`src/rtl/calc_regfile.sv`:
```
// Calculator register file: 2**AW x DW, one write port, two gated read ports.
// Per-entry valid bits, write bypass, optional registered read, clear sweep.
module calc_regfile #(
  parameter int DW       = 3,
  parameter int AW       = 2,
  parameter int READ_REG = 0
) (
  input  logic          clk,
  input  logic          rst_n,
  input  logic          rea,
  input  logic [AW-1:0] raa,
  input  logic          reb,
  input  logic [AW-1:0] rab,
  input  logic          we,
  input  logic [AW-1:0] wa,
  input  logic [DW-1:0] din,
  input  logic          clr,
  output logic          busy,
  output logic [DW-1:0] douta,
  output logic [DW-1:0] doutb,
  output logic          va,
  output logic          vb
);

  localparam int DEPTH = 1 << AW;

  typedef enum logic {
    IDLE,
    CLEAR
  } state_t;

  state_t          r_state;
  logic [AW-1:0]   r_ptr;
  logic            r_busy;
  logic [DW-1:0]   r_mem [DEPTH];
  logic [DEPTH-1:0] r_valid;

  logic            w_wr;
  logic [DW-1:0]   w_rda;
  logic [DW-1:0]   w_rdb;
  logic            w_rva;
  logic            w_rvb;

  // Writes are only accepted outside the sweep; dropped, never deferred.
  assign w_wr = we && !r_busy;
  assign busy = r_busy;

  always_ff @(posedge clk or negedge rst_n) begin
    if (!rst_n) begin
      r_state <= IDLE;
      r_ptr   <= '0;
      r_busy  <= 1'b0;
    end else begin
      unique case (r_state)
        IDLE: begin
          if (clr) begin
            r_state <= CLEAR;
            r_ptr   <= '0;
            r_busy  <= 1'b1;
          end
        end
        CLEAR: begin
          r_ptr <= r_ptr + 1'b1;
          if (&r_ptr) begin
            r_state <= IDLE;
            r_busy  <= 1'b0;
          end
        end
      endcase
    end
  end

  always_ff @(posedge clk or negedge rst_n) begin
    if (!rst_n) begin
      for (int i = 0; i < DEPTH; i++) begin
        r_mem[i] <= '0;
      end
      r_valid <= '0;
    end else if (r_busy) begin
      r_mem[r_ptr]   <= '0;
      r_valid[r_ptr] <= 1'b0;
    end else if (w_wr) begin
      r_mem[wa]   <= din;
      r_valid[wa] <= 1'b1;
    end
  end

  always_comb begin
    w_rda = '0;
    w_rva = 1'b0;
    if (rea) begin
      if (w_wr && (wa == raa)) begin
        w_rda = din;
        w_rva = 1'b1;
      end else begin
        w_rda = r_mem[raa];
        w_rva = r_valid[raa];
      end
    end
  end

  always_comb begin
    w_rdb = '0;
    w_rvb = 1'b0;
    if (reb) begin
      if (w_wr && (wa == rab)) begin
        w_rdb = din;
        w_rvb = 1'b1;
      end else begin
        w_rdb = r_mem[rab];
        w_rvb = r_valid[rab];
      end
    end
  end

  generate
    if (READ_REG != 0) begin : g_rreg
      logic [DW-1:0] r_douta;
      logic [DW-1:0] r_doutb;
      logic          r_va;
      logic          r_vb;

      always_ff @(posedge clk or negedge rst_n) begin
        if (!rst_n) begin
          r_douta <= '0;
          r_doutb <= '0;
          r_va    <= 1'b0;
          r_vb    <= 1'b0;
        end else begin
          r_douta <= w_rda;
          r_doutb <= w_rdb;
          r_va    <= w_rva;
          r_vb    <= w_rvb;
        end
      end

      assign douta = r_douta;
      assign doutb = r_doutb;
      assign va    = r_va;
      assign vb    = r_vb;
    end else begin : g_rcomb
      assign douta = w_rda;
      assign doutb = w_rdb;
      assign va    = w_rva;
      assign vb    = w_rvb;
    end
  endgenerate

endmodule

```
`config.mk`:
```
export PLATFORM = ihp-sg13g2
export DESIGN_NAME = calc_regfile
export DESIGN_NICKNAME = d
export VERILOG_FILES = /design/src/rtl/calc_regfile.sv
export SDC_FILE = /design/constraint.sdc
export NUM_CORES = 1
export LEC_CHECK = 0
export BUFFER_PORTS_ARGS = -buffer_cell sg13g2_buf_2
export CAP_MARGIN = 40
export CORE_AREA = 18 18 85 88
export DETAILED_ROUTE_END_ITERATION = 16
export DIE_AREA = 0 0 103 106
export PLACE_DENSITY = 0.81
export SYNTH_ARGS = -nofsm -noshare
export SYNTH_HDL_FRONTEND = slang
export SYNTH_SLANG_ARGS = --single-unit
```
`constraint.sdc`:
```
create_clock -name clk -period 2.7 [get_ports clk]
set_clock_uncertainty 0.15 [all_clocks]
set_input_delay 0.135 -clock clk [delete_from_list [all_inputs] [get_ports clk]]
set_output_delay 0.135 -clock clk [all_outputs]
set_load 0.05 [all_outputs]
```
After elaboration in Yosys (flattened, before gate mapping)
Index checks and enable logic that the tools add are counted.
{ "word_totals": {"reg_bits": 20, "latch_bits": 0, "mem_bits_rw": 0, "romBits": 0, "inputBits": 15, "out_inout_bits": 9, "wordCells": 85, "memories": 0} }
{ "op_classes": {"add_sub_neg": 1, "n_mul": 0, "div": 0, "n_lt_le_gt_ge": 12, "n_eq_ne": 4, "shift": 0, "mux": 39, "bitwise": 10, "reduce_logical": 11} }
{ "op_table": {"columns": ["operator", "count"], "rows": [
  ["two-way mux 3 bit", 10],
  ["two-way mux 12 bit", 2],
  ["bitwise AND 12 bit", 1],
  ["binary-select mux 3 bit (select 2 bit)", 2],
  ["bitwise mux 12 bit", 1],
  ["demux 3 bit (select 2 bit)", 2],
  [">= comparator 3 bit (second input constant)", 4],
  ["< comparator 2 x 3 -> 1 bit (second input constant)", 4],
  ["two-way mux 1 bit", 12],
  ["NOT 12 bit", 1],
  ["NOT 2 -> 3 bit", 4],
  ["two-way mux 4 bit", 2],
  ["logical AND 1 bit", 7],
  ["< comparator 3 x 1 -> 1 bit (second input constant)", 2],
  ["bitwise AND 4 bit", 1],
  ["binary-select mux 1 bit (select 2 bit)", 2],
  ["demux 1 bit (select 2 bit)", 2],
  ["== test 2 bit", 2],
  [">= comparator 2 x 1 -> 1 bit (second input constant)", 2],
  ["NOT 4 bit", 1],
  ["bitwise OR 4 bit", 1],
  ["one-hot mux 1 bit (2 select lines)", 2],
  ["one-hot mux 2 bit (2 select lines)", 1],
  ["AND reduction 2 bit", 2],
  ["other kinds (7)", 7]
]} }

Depth between registers and ports, before layout
Gate-level depths: netlist of run 1.
{ "logic_depth": {"ltp_word": 8, "depth_mapped": 6} }

Worst setup path after synthesis of run 1
No wires, ideal clock.
{ "synth_timing": {"path_type": "flip-flop to output port", "from": "reg r_busy (netlist: busy)", "to": "out vb", "arrival_ps": 1007, "required_ps": 2415, "path_slack_ps": 1408, "path_stages_with_launch": 4, "path_buffers": 0, "cell_sequence": "dfrbpq_1 -> nor2b_2 -> nand3_1 -> a21oi_1"} }
{ "synth_via": {"elab_chain_len": 5} }
{ "synth_lines": {"columns": ["item", "line", "text"], "rows": [
  ["start, declared", "34", "logic r_busy;"],
  ["start signal, assigned", "52", "r_busy <= 1'b0;"],
  ["start signal, assigned", "59", "r_busy <= 1'b1;"],
  ["start signal, assigned", "66", "r_busy <= 1'b0;"],
  ["logical NOT 1 bit", "45", "assign w_wr = we && !r_busy;"],
  ["logical AND 1 bit", "45", null],
  ["logical AND 1 bit", "106", "if (w_wr && (wa == rab)) begin"],
  ["two-way mux 1 bit", "106", null],
  ["two-way mux 1 bit", "105", "if (reb) begin"],
  ["end, declared", "22", "output logic vb"]
]} }
No other way between the ends.

Worst setup path after layout of run 1
{ "layout_timing": {"from": "reg r_busy (netlist: busy)", "to": "out doutb[0]"} }
{ "layout_via": {"elab_chain_len": 5} }
{ "layout_lines": {"columns": ["item", "line", "text"], "rows": [
  ["logical NOT 1 bit", "45", null],
  ["logical AND 1 bit", "45", null],
  ["logical AND 1 bit", "106", null],
  ["two-way mux 3 bit", "106", null],
  ["two-way mux 3 bit", "105", null],
  ["end, declared", "20", "output logic [DW-1:0] doutb,"]
]} }
No other way between the ends.

==> impl_metrics.yaml, run 1 <==
worst_setup_path:
  slowest_stage: "dfrbpq_1"
  start_kind: "flop"
  r2r_cells: 4
  crit_cells: 5
  arrival_ps: 1210
  required_ps: 2410
  crit_fanout: 7
  path_cells: "nor2b_2 -> nand3_1 -> mux2_1 -> and2_1 -> buf_2"
  path_delay_family: "simple AND/OR/NAND/NOR gates"
  path_class: "flop to output port"
  critPathCaptureType: "output port"
  crit_buf_inv: 1
  slowest_delay_ps: 240
power_and_ir_drop:
  irDropWorstVdd_mv: 3.21
  total_power_w: 0.00114
  p_leak_nw: 145
  power_density_nw_per_um2: 462
placed_design:
  hpwl_mm: 3.18
  port_buffers: 23
  gp_congestion: 0.485
sta:
  setup_violations: 0
  finalCriticalPeriod_ps: 1500
  drv_fanout: 0
  fin_crit_sh_pct: 55.5
  finalSetupTns_ps: 0
  max_freq_mhz: 667
  hold_viol_final: 0
  final_max_slew_viol_count: 0
  rsz0062_at_grt: "no"
  maxSlewHeadroom_pct: 89.0
  tightest_slew_ps: 275
clock_tree:
  clockBufferDepth: 2
  clk_latency_ps: 190
  cts_max_level: 2
  cts_tree: "done"
  clk_pin_slew_ps: 60
  cts_sinks: 20
  cts_inserted_buffers: 5
  cts.repair.resized: 0
  cts-root-buf: "buf_2"
floorplanning:
  die_w_um: 103
  fp-row-count: 18
  dieArea_um2: 10900
  dieHeight_um: 106
  io_pins: 24
  start_util_pct: 51.6
  core_um2: 4540
  n_tap_cell: 0
final_layout:
  layout-drive-gt1-share_pct: 19.5
  n_fill_cell: 243
  area_growth_syn_to_layout_pct: 5.73
  antenna_cells: 0
  finalNetCount: 171
hold_path:
  hold_depth: 3
  holdCritPathClass: "input pin to flop"
logic_synthesis:
  netlist_area_um2: 2340
  muxShareOfSynthArea_pct: 17.6
  ys_ff_latch: 20
  yosys_warnings: 1
  avgSynthCellArea_um2: 18.3
  synth-xor-area-share_pct: 3.10
  synthCells: 128
  seq_area_frac_synth_pct: 41.8
  synth_comb_area_leader: "multiplexers"
  synth_nets: 143
  ys_types: 23
  synth-simple-area-share_pct: 16.3
  synth-compound-area-share_pct: 9.13
drt:
  drt_iter0_drc: 53
  avgRoutedWirePerCell_um: 25.1
  drc: 0
  ant_nets: 0
  wl_mm: 3.87
  viasPerCell: 6.28
  drtPass1Iterations: 4
  num_vias: 967
run_status:
  status: "completed"
grt:
  first_global_vias: 969
  antenna_found_initial: 0
  overflow: 0
  grt_usage_pct: 5.44
  grt_first_pass_wirelength_mm: 6.34
  grt_max_degree: 9
job:
  maxCapViolations: 0
[stage by stage]
stage          worst slack [ps]  cell area (µm²)  cells  hold WS [ps]  utilization [%]
6_report                   1200             2480    154          38.0             54.6
5_1_grt                    1100             2480    154          43.0             54.6
4_1_cts                    1190             2460    153          8.66             54.2
3_5_place_dp               1400             2370    145           141             52.2
3_3_place_gp               1440             2370    145           137             52.2
2_1_floorplan              1410             2340    128          80.6                -
[sequential cells by signal (all words and copies together), names as in the netlist]
| name | count |
|---|---|
| r_ptr | 2 |
| r_state | 1 |
| r_valid | 4 |
| r_mem | 12 |
| busy | 1 |
[cell families (layout without fill, tap and decap cells)]
kind of cell / after synthesis / in the layout
simple gates: 43 / 43
compound gates: 23 / 23
xor+xnor: 5 / 5
flops: 20 / 20
buf+inv: 23 / 49
mux: 14 / 14
[cell usage after synthesis]
cell,instances,area (µm²)
inv_1,15,81.6
buf_8,4,94.3
buf_1,2,14.5
or2_1,2,18.1
mux4_1,8,305
nor2b_2,1,12.7
xnor2_1,5,72.6
nor2b_1,1,9.07
nand3_1,10,90.7
dfrbpq_1,20,980
nand3b_1,1,12.7
and2_1,7,63.5
o21ai_1,16,145
nand2b_1,5,45.4
buf_16,2,90.7
and3_1,1,12.7
nand2_1,13,94.3
a22oi_1,1,10.8
mux2_1,6,109
nor3_1,1,9.07
a21oi_1,5,45.4
or3_2,1,14.5
a21o_1,1,12.7
[repair_timing]
action                    4_1_cts  5_1_grt
hold buffers                    3        1
hold endpoints to repair        3        5
setup buffers                   0        0
[worst min-delay path: stages]
cell and delay, ps:
buf_2 100, nand2_1 60, o21ai_1 50
[final cells by class]
type	count	area (µm²)	area share, %
Multi-Input combinational cell	85	1080	43.7
Sequential cell	20	980	39.5
Timing Repair Buffer	29	288	11.6
Inverter	15	81.6	3.29
Clock buffer	5	45.4	1.83
[worst paths after layout]
| check | from | end | slack [ps] |
|---|---|---|---|
| setup / recovery | busy | doutb[0] | 1200 |
| hold / removal | wa[1] | r_mem[2] | 40 |
| setup reg to reg | busy | r_mem[11] | 1570 |
| hold reg to reg | r_mem[1] | r_mem[1] | 160 |
| max in group asynchronous | rst_n | r_mem[11] | 1510 |
| min in group asynchronous | rst_n | r_valid[1] | 370 |
[metal layers]
metal	part of all wire, %	up-vias	wire length [µm]	GRT usage (%)
Metal5	0	-	0	0
Metal2	54	427	2090	16.0
Metal4	4.2	0	161	0
Metal3	42	29	1620	7.19
Metal1	-	511	-	-
[power by group]
part	total (W)	internal, W	switching (W)
registers	0.000680	0.000594	0.0000858
logic	0.000367	0.000179	0.000188
clock network	0.0000967	0.0000368	0.0000598
[cell usage in the layout (no fill, tap or decap), drive strengths merged, types with 6 or more instances in the layout]
cell,synthesis,routed
and2,7,7
o21ai,16,16
dfrbpq,20,20
mux4,8,8
mux2,6,6
inv,15,15
nand2,13,13
nand3,10,10
buf,8,30
No activity file was read; power rests on OpenSTA's default activity.
==> run 2, diff against run 1 <==
==> config.mk (replaced) <==
export PLATFORM = ihp-sg13g2
export DESIGN_NAME = calc_regfile
export DESIGN_NICKNAME = d
export VERILOG_FILES = /design/src/rtl/calc_regfile.sv
export SDC_FILE = /design/constraint.sdc
export NUM_CORES = 1
export LEC_CHECK = 0
export ABC_AREA = 1
export BUFFER_PORTS_ARGS = -buffer_cell sg13g2_buf_2
export CAP_MARGIN = 40
export CORE_AREA = 18 18 88 91
export DETAILED_ROUTE_END_ITERATION = 16
export DIE_AREA = 0 0 106 109
export PLACE_DENSITY = 0.78
export SYNTH_ARGS = -nofsm -noshare
export SYNTH_HDL_FRONTEND = slang
export SYNTH_SLANG_ARGS = --single-unit
==> constraint.sdc (replaced) <==
create_clock -name clk -period 1.3 [get_ports clk]
set_clock_uncertainty 0.15 [all_clocks]
set_input_delay 0.065 -clock clk [delete_from_list [all_inputs] [get_ports clk]]
set_output_delay 0.065 -clock clk [all_outputs]
set_load 0.05 [all_outputs]
==> run 2 against run 1 <==
Compared with the run above:
- sequential share of layout area fell by 5.1 points
- power rose by 120%
- wire length rose by 24%
- clock-buffer cell count did not move
- core utilization rose by 2.5 points
- area after synthesis rose by 0.77%
- worst hold slack got worse by 8.3 ps
- non-clock buffer count rose by 8
- first-iteration DRC count rose by 110%
- largest cell class unchanged
==> impl_metrics.yaml, run 2 <==
run_status:
  status: "completed"
logic_synthesis:
  muxShareOfSynthArea_pct: 0
  yosysTopAreaCell: "dfrbpq_1"
  synth-simple-area-share_pct: 31.6
  synth-xor-area-share_pct: 2.46
  synth_top_flop_cell: "dfrbpq_1"
  synthCells: 187
  ys_types: 21
  synth-compound-area-share_pct: 17.2
  seq_area_frac_synth_pct: 41.5
  synth_top_cell_area_share_pct: 41.5
  synth_nets: 202
  avgSynthCellArea_um2: 12.6
  ys_ff_latch: 20
  synthTopCellsByArea: "dfrbpq_1 (41%), nand2_1 (12%), o21ai_1 (9.6%)"
  yosys-top-cells-count: "nand2_1 (40), nor2_1 (27), o21ai_1 (25)"
  yosys_warnings: 1
  synth.most_common_cell: "nand2_1"
  synth_comb_area_leader: "simple AND/OR/NAND/NOR gates"
  netlist_area_um2: 2360
power_and_ir_drop:
  seqPwrFrac_pct: 55.8
  p_int_w: 0.00171
  total_power_w: 0.00248
  swShare_pct: 31.1
  irDropWorstVdd_mv: 11.2
  clkPwrFrac_pct: 11.1
  power_density_nw_per_um2: 868
  p_comb_share_pct: 33.1
  p_leak_nw: 149
  power_switching_w: 0.000769
floorplanning:
  die_w_um: 106
  io_pins: 24
  core_um2: 5000
  start_util_pct: 47.3
  dieHeight_um: 109
  n_tap_cell: 0
  dieArea_um2: 11600
  fp-row-count: 19
worst_setup_path:
  path_cells: "inv_8 -> nand2_2 -> inv_4 -> nand2_2 -> nor2_2 -> nor2_2 -> nor3_2 -> buf_8"
  required_ps: 1090
  start_kind: "flop"
  path_delay_family: "simple AND/OR/NAND/NOR gates"
  crit_fanout: 6
  crit_buf_inv: 3
  path_class: "flop to output port"
  critPathCaptureType: "output port"
  slowest_delay_ps: 220
  slowest_stage: "dfrbpq_2"
  arrival_ps: 1070
grt:
  first_global_vias: 1374
  overflow: 0
  antenna_found_initial: 0
  grt_first_pass_wirelength_mm: 7.65
  grt_max_degree: 9
  grt_usage_pct: 6.00
placed_design:
  post-place-ws_ps: 199
  dp.cells: 213
  gp_congestion: 0.477
  hpwl_mm: 3.63
  place_area_um2: 2590
  port_buffers: 23
sta:
  maxSlewHeadroom_pct: 91.0
  finalCriticalPeriod_ps: 1290
  drv_fanout: 0
  tightest_slew_ps: 225
  final_max_slew_viol_count: 0
  setup_violations: 0
  rsz0062_at_grt: "yes"
  max_freq_mhz: 778
  hold_viol_final: 0
  whs_ps: 29.7
  fin_crit_sh_pct: 98.9
  setup_ws_ps: 14.6
clock_tree:
  clk_pin_slew_ps: 40
  cts-root-buf: "buf_4"
  clockBufferDepth: 2
  cts_max_level: 2
  cts_inserted_buffers: 5
  cts_sinks: 20
  cts_tree: "done"
  clk_latency_ps: 190
final_layout:
  largest_reg_flops: 12
  final_cells: 227
  final_common_cell: "nand2_1"
  reg_top3: "r_mem: 12 flops, r_valid: 4 flops, r_ptr: 2 flops"
  area_growth_syn_to_layout_pct: 20.7
  finalNetCount: 244
  layout-drive-gt1-share_pct: 19.8
  antenna_cells: 0
  final_cell_mix: "nand2_1 (39), o21ai_1 (25), inv_1 (23), nor2_1 (23), dfrbpq_1 (19)"
  regMostFlops: "r_mem"
  n_fill_cell: 288
  final_area_um2: 2850
drt:
  drt_iter0_drc: 109
  ant_nets: 0
  drtPass1Iterations: 4
  wl_mm: 4.79
  viasPerCell: 5.74
  drc: 0
  avgRoutedWirePerCell_um: 21.1
  num_vias: 1303
job:
  maxCapViolations: 0
hold_path:
  holdCritPathClass: "input pin to flop"
run 2: cell families after synthesis:
kind of cell / count (synthesis)
simple gates: 93
compound gates: 43
buf+inv: 27
flops: 20
xor+xnor: 4
run 2: power groups by stage:
stage / Clock (W) / Combinational, W / Sequential (W)
3_3_place_gp: 0 / 0.000716 / 0.00139
5_1_grt: 0.000311 / 0.000907 / 0.00141
6_report: 0.000275 / 0.000820 / 0.00138
4_1_cts: 0.000282 / 0.000750 / 0.00138
2_1_floorplan: 0 / 0.000519 / 0.00137
3_5_place_dp: 0 / 0.000722 / 0.00139
run 2: cell type report:
| cell class | instances | area, µm² | area share [%] |
|---|---|---|---|
| multi-input cells | 140 | 1240 | 43.3 |
| flip-flops and latches | 20 | 982 | 34.4 |
| repair buffers | 37 | 408 | 14.3 |
| inverters | 25 | 154 | 5.41 |
| clock buffers | 5 | 72.6 | 2.54 |
run 2: path summary, 6_finish.rpt:
check | from | end | slack [ps] | cells past startpoint
setup / recovery | busy | doutb[0] | 10 | 8
hold reg to reg | r_mem[6] | r_mem[6] | 150 | 2
min in group asynchronous | rst_n | busy | 300 | 2
max in group asynchronous | rst_n | r_mem[10] | 400 | 3
setup reg to reg | busy | r_mem[2] | 60 | 6
hold / removal | din[0] | r_mem[6] | 30 | 3
run 2: per-stage QoR:
stage	setup TNS [ps]	util, %
6_report	0	57.1
5_1_grt	-165	57.1
4_1_cts	0	54.7
3_5_place_dp	0	51.8
3_3_place_gp	0	51.8
2_1_floorplan	0	-
run 2: worst register-to-register path: stages (launching register included):
cell and delay (ps):
dfrbpq_2 220, inv_8 30, nand2_2 70, buf_1 90
dlygate4sd3_1 400, nor3_2 90, a21o_1 90
run 2: per-layer routing:
metal	GRT usage [%]	routed length, µm	vias to the layer above
Metal5	0	0	-
Metal4	0.488	271	0
Metal3	10.2	2120	43
Metal1	-	-	692
Metal2	13.7	2400	568
run 2: repair_timing:
action                     4_1_cts  5_1_grt
hold buffers                     3        0
pin swaps                        0        3
hold endpoints to repair         9        0
resized for setup                5       12
setup endpoints to repair        8        8
setup buffers                    0        6
==> run 3, diff against run 2 <==
==> config.mk (replaced) <==
export PLATFORM = ihp-sg13g2
export DESIGN_NAME = calc_regfile
export DESIGN_NICKNAME = d
export VERILOG_FILES = /design/src/rtl/calc_regfile.sv
export SDC_FILE = /design/constraint.sdc
export NUM_CORES = 1
export LEC_CHECK = 0
export ABC_AREA = 0
export BUFFER_PORTS_ARGS = -buffer_cell sg13g2_buf_2
export CAP_MARGIN = 40
export CORE_AREA = 18 18 87 90
export DETAILED_ROUTE_END_ITERATION = 16
export DIE_AREA = 0 0 105 108
export PLACE_DENSITY = 0.8
export SYNTH_ARGS = -nofsm -noshare
export SYNTH_HDL_FRONTEND = slang
export SYNTH_SLANG_ARGS = --single-unit
==> run 3 against run 2 <==
Compared with the run above:
- worst hold slack worse by 2.8 ps
- final cell count is 26% lower
- final area is 3.8% lower
- die area is 1.9% lower
- flip-flop and latch count stayed put
- setup slack better by 26 ps
- global-route usage is 0.36 points lower
- clock-buffer cell count stayed put
- first-iteration DRC count is 23% lower
- core utilization is 1.7 points higher
- critical path type unchanged
- largest power group unchanged
- highest routed layer unchanged
==> impl_metrics.yaml, run 3 (synthesis results as in run 1) <==
drt:
  viasPerCell: 6.19
  wl_metal4_um: 104
  drc: 0
  wl_mm: 4.41
  num_vias: 1040
  drtPass1Iterations: 4
  avgRoutedWirePerCell_um: 26.3
  ant_nets: 0
  wl_metal2_mm: 2.45
  drt_iter0_drc: 84
  wl_metal3_mm: 1.86
final_layout:
  final_cell_mix: "buf_2 (22), dfrbpq_1 (19), o21ai_1 (16)"
  final_area_um2: 2750
  finalNetCount: 185
  regMostFlops: "r_mem"
  finish.utilization_pct: 58.8
  layout-drive-gt1-share_pct: 20.8
  largest_reg_flops: 12
  area_growth_syn_to_layout_pct: 17.1
  reg_top3: "r_mem: 12 flops, r_valid: 4 flops, r_ptr: 2 flops"
  n_fill_cell: 251
  final_cells: 168
  antenna_cells: 0
  final_common_cell: "buf_2"
sta:
  fin_crit_sh_pct: 96.9
  rsz0062_at_grt: "yes"
  tightest_slew_ps: 235
  hold_viol_final: 0
  final_max_slew_viol_count: 0
  drv_fanout: 0
  finalCriticalPeriod_ps: 1260
  maxSlewHeadroom_pct: 90.6
  setup_violations: 0
  max_freq_mhz: 794
  setup_ws_ps: 40.7
run_status:
  status: "completed"
floorplanning:
  start_util_pct: 50.2
  io_pins: 24
  dieHeight_um: 108
  dieArea_um2: 11300
  core_um2: 4670
  fp-row-count: 18
  die_w_um: 105
  n_tap_cell: 0
worst_setup_path:
  required_ps: 1090
  slowest_delay_ps: 200
  worstReg2RegStart: "busy"
  slowest_stage: "dfrbpq_2"
  crit_fanout: 5
  start_kind: "flop"
  path_cells: "nor2b_2 -> nand3_1 -> buf_4 -> mux2_1 -> and2_1 -> buf_8"
  arrival_ps: 1040
  worstSetupStartpoint: "busy"
  critPathCaptureType: "output port"
  path_class: "flop to output port"
power_and_ir_drop:
  power_density_nw_per_um2: 915
  clkPwrFrac_pct: 8.2
  seqPwrFrac_pct: 56.1
  p_leak_nw: 139
  p_int_w: 0.00178
  power_switching_w: 0.000729
  swShare_pct: 29.0
  irDropWorstVdd_mv: 6.48
  p_comb_share_pct: 35.6
hold_path:
  hp-start: "wa[1]"
  holdCritPathClass: "input pin to flop"
placed_design:
  port_buffers: 23
  place_area_um2: 2380
  gp_congestion: 0.483
  post-place-ws_ps: 111
  dp.cells: 147
  hpwl_mm: 3.26
clock_tree:
  cts_sinks: 20
  clockBufferDepth: 2
  clk_latency_ps: 200
  clk_pin_slew_ps: 60
  cts_max_level: 2
  cts-root-buf: "buf_2"
  cts_inserted_buffers: 5
  cts_tree: "done"
grt:
  antenna_found_initial: 0
  overflow: 0
  grt_usage_pct: 5.65
  first_global_vias: 1097
  grt_max_degree: 9
  grt_first_pass_wirelength_mm: 7.01
job:
  maxCapViolations: 0
## run 3: cell count changes in the layout (fill, tap and decap cells not counted), moves of 8 or more
cell     before  now
a21oi_1      13    5
inv_1        23   15
mux4_1        0    8
nand2_1      39   13
nor2_1       23    0
o21ai_1      25   16
## run 3: worst paths after layout
| check | to | slack [ps] | cells past startpoint |
|---|---|---|---|
| max | douta[1] | 40 | 6 |
| max in group asynchronous | r_valid[0] | 400 | 3 |
| min reg2reg | r_mem[1] | 160 | 2 |
| min in group asynchronous | r_state | 300 | 2 |
| max reg2reg | r_mem[9] | 130 | 6 |
| min | r_valid[0] | 30 | 4 |
## run 3: worst max-delay path: cells and delay by family, from the launching register on
| family | cells | cell delay (ps) |
|---|---|---|
| buffers and inverters | 2 | 200 |
| DFF | 1 | 200 |
| muxes | 1 | 140 |
| and+or+nand+nor | 3 | 310 |
## run 3: power by group through the flow
stage | Sequential (W) | Clock (W) | Combinational (W)
after floorplan | 0.00139 | 0 | 0.000600
after CTS | 0.00141 | 0.000207 | 0.000816
after global placement | 0.00141 | 0 | 0.000747
after detailed placement | 0.00142 | 0 | 0.000771
after global routing | 0.00143 | 0.000234 | 0.000971
final | 0.00141 | 0.000207 | 0.000895
## run 3: layout make-up
cell class	count	area, µm²	share of cell area [%]
clock buffers	5	45.4	1.65
inverters	15	81.6	2.97
multi-input cells	85	1090	39.8
flip-flops and latches	20	982	35.8
repair buffers	43	544	19.8
## run 3: timing repair
action                     CTS  global route
hold endpoints to repair    21             0
setup endpoints to repair    6             7
hold buffers                10             0
resized for setup            4            12
pin swaps                    2             6
setup buffers                2             4
## run 3: per-stage QoR
step / TNS, ps / hold slack [ps] / total power (W)
5_1_grt: -158 / 25.5 / 0.00264
4_1_cts: 0 / 35.3 / 0.00243
3_5_place_dp: 0 / 110 / 0.00219
2_1_floorplan: 0 / 10.6 / 0.00199
3_3_place_gp: 0 / 109 / 0.00215
6_report: 0 / 26.9 / 0.00251
## run 3: per-layer routing
| layer | vias up | share of wire, % | track usage (%) |
|---|---|---|---|
| Metal2 | 480 | 56 | 14.8 |
| Metal5 | - | 0 | 0 |
| Metal4 | 0 | 2.4 | 0.123 |
| Metal3 | 22 | 42 | 8.30 |
| Metal1 | 538 | - | - |
